[src/rtl/msrh_conf_pkg.sv]
// msrh_conf_pkg: core-wide configuration knobs shared by rename/dispatch.
// Rev 1.0
`default_nettype none

package msrh_conf_pkg;
    localparam int DISP_SIZE = 2;
endpackage

`default_nettype wire

[src/rtl/msrh_pkg.sv]
// msrh_pkg: rename-stage sizes and the ROB commit rename update record.
// Rev 1.0
`default_nettype none

package msrh_pkg;
    localparam int FLIST_SIZE = 32;
    // Architectural IDs occupy 0..31; each lane owns FLIST_SIZE physical IDs above that.
    localparam int RNID_SIZE  = 128;
    localparam int RNID_W     = $clog2(RNID_SIZE);

    typedef enum logic [1:0] {
        EXC_NONE   = 2'd0,
        EXC_BRANCH = 2'd1,
        EXC_TRAP   = 2'd2,
        EXC_FLUSH  = 2'd3
    } except_t;

    typedef struct packed {
        logic                                              commit;
        logic [msrh_conf_pkg::DISP_SIZE-1:0]               rnid_valid;
        logic [msrh_conf_pkg::DISP_SIZE-1:0][RNID_W-1:0]   old_rnid;
        logic [msrh_conf_pkg::DISP_SIZE-1:0][RNID_W-1:0]   rd_rnid;
        logic [msrh_conf_pkg::DISP_SIZE-1:0]               dead_id;
        logic                                              all_dead;
        logic                                              except_valid;
        except_t                                           except_type;
    } cmt_rnid_upd_t;
endpackage

`default_nettype wire

[src/rtl/msrh_freelist_fifo.sv]
// msrh_freelist_fifo: single-lane RNID FIFO, reset-filled with LANE_BASE + k.
// Rev 1.0
`default_nettype none

module msrh_freelist_fifo #(
    parameter int FLIST_SIZE = 32,
    parameter int RNID_W     = 7,
    parameter int LANE_BASE  = 32
) (
    input  logic                            i_clk,
    input  logic                            i_reset_n,
    input  logic                            i_push,
    input  logic [RNID_W-1:0]               i_push_rnid,
    input  logic                            i_pop,
    output logic                            o_ready,
    output logic [RNID_W-1:0]               o_rnid,
    output logic [$clog2(FLIST_SIZE):0]     o_count
);
    localparam int PTR_W = $clog2(FLIST_SIZE);
    localparam int CNT_W = PTR_W + 1;

    logic [RNID_W-1:0] mem [FLIST_SIZE];
    logic [PTR_W-1:0]  head;
    logic [PTR_W-1:0]  tail;
    logic [CNT_W-1:0]  count;
    logic              full;
    logic              pop_ok;
    logic              push_ok;

    assign full    = (count == CNT_W'(FLIST_SIZE));
    assign pop_ok  = i_pop & (count != '0);
    // A full lane may still accept a push when the same cycle pops a slot free.
    assign push_ok = i_push & (~full | pop_ok);

    assign o_ready = (count != '0);
    assign o_rnid  = mem[head];
    assign o_count = count;

    always_ff @(posedge i_clk) begin
        if (!i_reset_n) begin
            for (int k = 0; k < FLIST_SIZE; k++) begin
                mem[k] <= RNID_W'(LANE_BASE + k);
            end
            head  <= '0;
            tail  <= '0;
            count <= CNT_W'(FLIST_SIZE);
        end else begin
            if (push_ok) begin
                mem[tail] <= i_push_rnid;
                tail      <= tail + PTR_W'(1);
            end
            if (pop_ok) begin
                head <= head + PTR_W'(1);
            end
            if (push_ok && !pop_ok) begin
                count <= count + CNT_W'(1);
            end else if (pop_ok && !push_ok) begin
                count <= count - CNT_W'(1);
            end
        end
    end

    always_ff @(posedge i_clk) begin
        if (i_reset_n) begin
            assert (!(i_push && full && !pop_ok));
        end
    end

endmodule

`default_nettype wire

[src/rtl/msrh_rnid_freelist.sv]
// msrh_rnid_freelist: per-lane physical register free lists fed by ROB commit.
// Rev 1.0
`default_nettype none

module msrh_rnid_freelist
    import msrh_pkg::cmt_rnid_upd_t;
#(
    parameter int DISP_SIZE  = msrh_conf_pkg::DISP_SIZE,
    parameter int FLIST_SIZE = msrh_pkg::FLIST_SIZE,
    parameter int RNID_W     = msrh_pkg::RNID_W
) (
    input  logic                                          i_clk,
    input  logic                                          i_reset_n,
    input  cmt_rnid_upd_t                                 i_cmt_rnid_upd,
    input  logic [DISP_SIZE-1:0]                          i_pop_valid,
    output logic [DISP_SIZE-1:0]                          o_pop_ready,
    output logic [DISP_SIZE-1:0][RNID_W-1:0]              o_pop_rnid,
    output logic [DISP_SIZE-1:0][$clog2(FLIST_SIZE):0]    o_count
);
    logic [DISP_SIZE-1:0]             push;
    logic [DISP_SIZE-1:0][RNID_W-1:0] push_rnid;

    // Exception information never influences which RNID is returned.
    logic unused_except;
    assign unused_except = ^{i_cmt_rnid_upd.except_valid, i_cmt_rnid_upd.except_type};

    generate
        for (genvar l = 0; l < DISP_SIZE; l++) begin : g_lane
            assign push[l] = i_cmt_rnid_upd.commit & i_cmt_rnid_upd.rnid_valid[l];
            // Dead instructions hand back their own speculative mapping; live ones retire the old one.
            assign push_rnid[l] = (i_cmt_rnid_upd.dead_id[l] | i_cmt_rnid_upd.all_dead)
                                ? i_cmt_rnid_upd.rd_rnid[l]
                                : i_cmt_rnid_upd.old_rnid[l];

            msrh_freelist_fifo #(
                .FLIST_SIZE (FLIST_SIZE),
                .RNID_W     (RNID_W),
                .LANE_BASE  (32 + l * FLIST_SIZE)
            ) u_fifo (
                .i_clk       (i_clk),
                .i_reset_n   (i_reset_n),
                .i_push      (push[l]),
                .i_push_rnid (push_rnid[l]),
                .i_pop       (i_pop_valid[l]),
                .o_ready     (o_pop_ready[l]),
                .o_rnid      (o_pop_rnid[l]),
                .o_count     (o_count[l])
            );
        end
    endgenerate

endmodule

`default_nettype wire

[config.mk]
export PLATFORM = asap7
export DESIGN_NAME = msrh_rnid_freelist
export DESIGN_NICKNAME = d
export VERILOG_FILES = /design/src/rtl/msrh_conf_pkg.sv /design/src/rtl/msrh_pkg.sv /design/src/rtl/msrh_freelist_fifo.sv /design/src/rtl/msrh_rnid_freelist.sv
export SDC_FILE = /design/constraint.sdc
export NUM_CORES = 1
export LEC_CHECK = 0
export ABC_AREA = 1
export ABC_CLOCK_PERIOD_IN_PS = 940
export BUFFER_PORTS_ARGS = -buffer_cell BUFx4_ASAP7_75t_R
export CORE_ASPECT_RATIO = 0.75
export CORE_UTILIZATION = 40
export CORNER = WC
export CTS_CLUSTER_DIAMETER = 15
export DETAILED_ROUTE_END_ITERATION = 8
export PLACE_DENSITY = 0.64
export RECOVER_POWER = 100
export SYNTH_ARGS = -nofsm -noshare
export SYNTH_HDL_FRONTEND = slang
export SYNTH_SLANG_ARGS = --single-unit
[constraint.sdc]
# times in ps, capacitances in fF
create_clock -name i_clk -period 940 [get_ports i_clk]
set_clock_uncertainty 20 [all_clocks]
set_input_delay 47 -clock i_clk [delete_from_list [all_inputs] [get_ports i_clk]]
set_output_delay 47 -clock i_clk [all_outputs]
set_load 2 [all_outputs]
# Yosys cells after proc, flatten, opt, wreduce, memory -nomap -nowiden

Memories as Yosys holds them, arrays and structs flattened. A register that Yosys moved wholly into a read port is not among the register bits.
Index checks and enable logic that the tools add are counted.

RAM bits: 448
Bits in registers: 32
Output and inout port bits: 28
Word-level logic and storage cells: 67
Memories kept: 2

Memory list:

| memory               | words | bits a word | rd ports | clocked after Yosys merged registers in | wr ports | RTL line                 | text |
|---|---|---|---|---|---|---|---|
| g_lane[0].u_fifo.mem | 32    | 7           | 1        | 1                                       | 32       | msrh_freelist_fifo.sv:22 | `logic [RNID_W-1:0] mem [FLIST_SIZE];` |
| g_lane[1].u_fifo.mem | 32    | 7           | 1        | 1                                       | 32       | msrh_freelist_fifo.sv:22 |  |

Reduce and logical (&&, ||, !) cells: 14
Add/sub/neg operators: 8
Equality and inequality tests: 2
Bitwise gates (word level): 12
Multiplexer cells: 23

Operators by type and width:

| kind                  | count |
|---|---|
| $mux W5               | 6 |
| $mux W7               | 4 |
| $mux W6               | 4 |
| $add A5 B1 Y5 const B | 4 |
| $reduce_or A7 Y1      | 2 |
| $add A6 B1 Y6 const B | 2 |
| $eq A6 B6 Y1 const B  | 2 |
| $reduce_bool A6 Y1    | 2 |
| $sub A6 B1 Y6 const B | 2 |
| $mux W1               | 9 |
| $and A1 B1 Y1         | 6 |
| $logic_and A1 B1 Y1   | 4 |
| $logic_not A1 Y1      | 4 |
| $or A1 B1 Y1          | 4 |
| $reduce_bool A2 Y1    | 2 |
| $not A1 Y1            | 2 |

# Logic depth before layout (Yosys ltp)

Depth in word-level cells: 9
Gate-level depth with buffers: 13
Depth with buffers taken out: 10

# Modules after synthesis

A second synthesis with hierarchy kept.

Cell total of the unflattened synthesis: 2436
Area total of the unflattened synthesis: 340.122 um^2

Modules (own cells, without submodules):

| module                                | seq. area each (um^2) | times used | cells an instance | area an instance (um^2) |
|---|---|---|---|---|
| msrh_freelist_fifo (g_lane[0].u_fifo) | 71.442                | 1          | 1221              | 169.638 |
| msrh_freelist_fifo (g_lane[1].u_fifo) | 71.442                | 1          | 1162              | 165.118 |
| msrh_rnid_freelist                    | 0.000                 | 1          | 53                | 5.365 |

# Worst setup path before layout

No wires, ideal clock.

Path type: flip-flop to flip-flop
Start: reg g_lane[1].u_fifo.count[1]
End: mem g_lane[1].u_fifo.mem[22][5]
Path buffers: 3
Period minus slack after synthesis: 558.5 ps
Arrival: 511.2 ps
Library setup time: 27.3 ps
Setup slack: 381.5 ps
Cell stages (with the launch flop): 13
Cells stage by stage: DFFHQNx1 -> AND2x2 -> NAND2x2 -> OAI21x1 -> NOR2x2 -> AND3x2 -> BUFx12f -> BUFx12f -> NAND2x2 -> NAND2x2 -> INVx4 -> AO32x1 -> BUFx3

RTL lines:

| what                   | RTL line                 | text |
|---|---|---|
| from (decl)            | msrh_freelist_fifo.sv:25 | `logic [CNT_W-1:0] count;` |
| from (signal assigned) | msrh_freelist_fifo.sv:46 | `count <= CNT_W'(FLIST_SIZE);` |
| from (signal assigned) | msrh_freelist_fifo.sv:56 | `count <= count + CNT_W'(1);` |
| from (signal assigned) | msrh_freelist_fifo.sv:58 | `count <= count - CNT_W'(1);` |
| to (decl)              | msrh_freelist_fifo.sv:22 |  |

==> metrics.md <==
| Metric | Value |
|---|---|
| Failing checks | `slew limit` |
| Horizontal die dimension | `approximately 36 µm` |
| Gpl congestion | `0.585` |
| Slew HR | `-6.55%` |
| Sum Neg Setup Slack | `0 ps` |
| Number of nets with antenna violations after routing | `0` |
| Number of buffers added on ports | `65` |
| Via-to-Cell Ratio | `about 8.7` |
| Total inserted antenna cells | `0` |
| Number of distinct library cells after synthesis | `33` |
| # setup viols final | `0` |
| Max-slew violation count | `51` |
| Deepest clock path buffer count | `3` |
| Share of the clock period used by the worst path after layout | `between 90 and 100%` |
| Number of optimization iterations in the first detailed-route pass | `7` |
| Wire length of the first global-routing pass | `11900 µm` |
| Number of DRC markers after the initial detailed-route iteration | `between 400 and 500` |
| Synth Cell Area | `343 µm²` |
| Clock root buffer | `BUFx8` |
| Max frequency | `around 1100 MHz` |
| Crit Path Category | `reg2out` |
| Number of buffers added to fix hold violations after cts | `7` |
| Number of placed instances with taps included | `2632` |
| Die Outline Area | `just under 0.001 mm²` |
| Synthesized area divided by synthesized cell count | `0.132 µm²` |
| Maximum number of pins on one net before global-route repair | `114` |
| Leakage power total | `4120 nW` |
| Synth-to-Final Area Change | `0.897%` |
| Total power density per cell area | `~3100 mW/mm²` |
| RSZ-0062 raised after global routing | `no` |
| Clock tree from TritonCTS | `done` |
| Crit start category | `register` |
| Number of nets produced by synthesis | `2650` |
| Commonest cells after routing, fill and taps aside | `484 x DFFHQNx1, 387 x AO21x1, 329 x INVx1` |
| Critical Path RT | `873 ps` |
| Total routed wirelength | `7910 µm` |
| Filler cell count in the final layout | `3870` |
| Result of the run | `complete, but fails checks` |
| Time the final worst path needs with I/O delays and setup | `909 ps` |
| Largest fanout on the critical path | `62` |
| Vias in the first global route | `21000` |
| Total I/O pin count | `69` |
| Slew at the pin closest to its max-slew limit | `341 ps` |
| Peak supply drop | `1.44 mV` |
| Endpoint arrival time on the critical path | `842 ps` |
| Fraction of final layout cells sized beyond drive strength 1 | `16.2%` |
| Post-Layout Cell Count | `2691` |
| Wire length per cell after detailed routing | `between 2 and 3 µm` |
| Chip height | `roughly 27 µm` |
| # Post-CTS Setup Buffers | `0` |
| Initial Util | `40.5%` |
| Element type at the critical path end | `output port` |
| Maximum level of the CTS H-tree | `1` |
| Gate Count Post-Synth | `2608` |
| Number of remaining DRC errors | `0` |
| Type of the tightest min-delay check | `in2reg` |
| Standard-cell rows | `93` |
| Net count of the finished layout | `2479` |
| Number of CTS-inserted buffers | `28` |
| All-Layer GR Usage | `under 10%` |
| Count of clock tree sinks | `490` |
| Synth warnings | `1` |
| DP HPWL | `roughly 5000 µm` |
| Post-CTS clock slew at the launch and capture registers of the worst setup and hold paths | `25 ps` |
| Count of cells resized by post-cts repair | `0` |
| Fraction of the yosys area taken by sequential cells | `41.7%` |
| Most frequent standard cell in the layout excluding fill and tap cells | `DFFHQNx1` |
| Via count of the routed design | `23500` |
| Max-cap violations | `0` |
| GRT Residual Overflow | `0` |
| Final hold viol count | `0` |
| Core footprint | `847 µm²` |
| Count of state elements after synthesis | `between 400 and 500` |
| Skew-Pair Late Insertion Delay | `144 ps` |
==> routing by layer <==
| layer | up-vias | GRT usage, % | wire length [µm] |
|---|---|---|---|
| M1 | 8663 | - | - |
| M2 | 13200 | 25.7 | 3380 |
| M3 | 1567 | 17.1 | 3490 |
| M4 | 83 | 2.31 | 929 |
| M5 | 0 | 0.931 | 106 |
| M6 | 0 | 0 | 0 |
| M7 | - | 0 | 0 |
==> critical path: stages, from the launching register on <==
cell	delay, ps
DFFHQNx3	173
INVx4	128
BUFx3	94
OA21x2	50
OA21x2	31
OR3x1	28
AOI21x1	23
OA21x2	51
AO21x1	36
BUFx4	44
==> synth_stat cells, drive strengths merged <==
library cell	n	share of area, %
NAND3	5	0.23
FA	1	0.060
OAI21	40	1.4
AND2	13	0.35
AOI22	225	9.6
OA211	8	0.27
NAND2	172	5.0
AOI21	39	1.3
OR3	38	0.97
AND3	81	2.1
XOR2	14	0.65
INV	337	4.5
NOR2	36	0.95
NOR3	4	0.19
AO32	122	4.1
OAI22	89	3.8
BUF	315	7.1
MAJ	1	0.038
DFFHQN	490	42
AO22	20	0.77
AO21	387	9.9
OA21	171	5.1
==> final timing paths <==
path | from | to | slack (ps) | cells after the start
worst max-delay path | register | o_pop_rnid[7] | 31 | 9
worst min register to register | g_lane[0].u_fifo.mem[10][2] | g_lane[0].u_fifo.mem[10][2] | 57 | 1
worst max register to register | g_lane[1].u_fifo.o_count[2] | g_lane[1].u_fifo.mem[24][0] | 152 | 10
worst min-delay path | i_reset_n | g_lane[1].u_fifo.head[1] | 7 | 3
==> cells by family (layout without fill, tap and decap cells) <==
kind of cell	after synthesis	in the layout	synth area share, %
AOI/OAI and AO/OA	1101	1101	36.2
xor gates and xnor gates	14	14	0.655
adders and majority gates	2	2	0.0978
buffers and inverters	652	502	11.6
DFF	490	490	41.7
and+or+nand+nor	349	349	9.81
==> cell type report <==
type / instances / area (µm²) / area share [%]
Inverter: 337 / 14.9 / 4.31
Multi-Input combinational cell: 1466 / 159 / 45.8
Timing Repair Buffer: 114 / 11.0 / 3.19
Sequential cell: 490 / 143 / 41.3
Tap cell: 233 / 6.79 / 1.96
Clock buffer: 46 / 11.0 / 3.19
Clock inverter: 5 / 0.729 / 0.211
==> through the flow <==
step	util, %	power [mW]	instance area (µm²)	worst slack, ps	hold slack (ps)
6_report	40.8	1.07	346	31.1	7.44
5_1_grt	40.8	1.09	346	4.61	0.317
4_1_cts	41.1	1.07	348	50.1	0.753
3_5_place_dp	39.6	0.723	336	210	56.6
3_3_place_gp	39.6	0.721	336	207	56.4
2_1_floorplan	-	0.690	343	381	53.0
==> sequential cells by signal (all words and copies together) (netlist names), named ones only <==
name and count:
g_lane.u_fifo.head 10, g_lane.u_fifo.o_count 12, g_lane.u_fifo.mem 448, g_lane.u_fifo.tail 10
==> power by group <==
| group | leakage [nW] | switching (mW) | internal [mW] |
|---|---|---|---|
| Clock | 241 | 0.169 | 0.192 |
| Sequential | 1430 | 0.00809 | 0.495 |
| Combinational | 2450 | 0.114 | 0.0872 |
No activity file was read; power rests on OpenSTA's default activity.
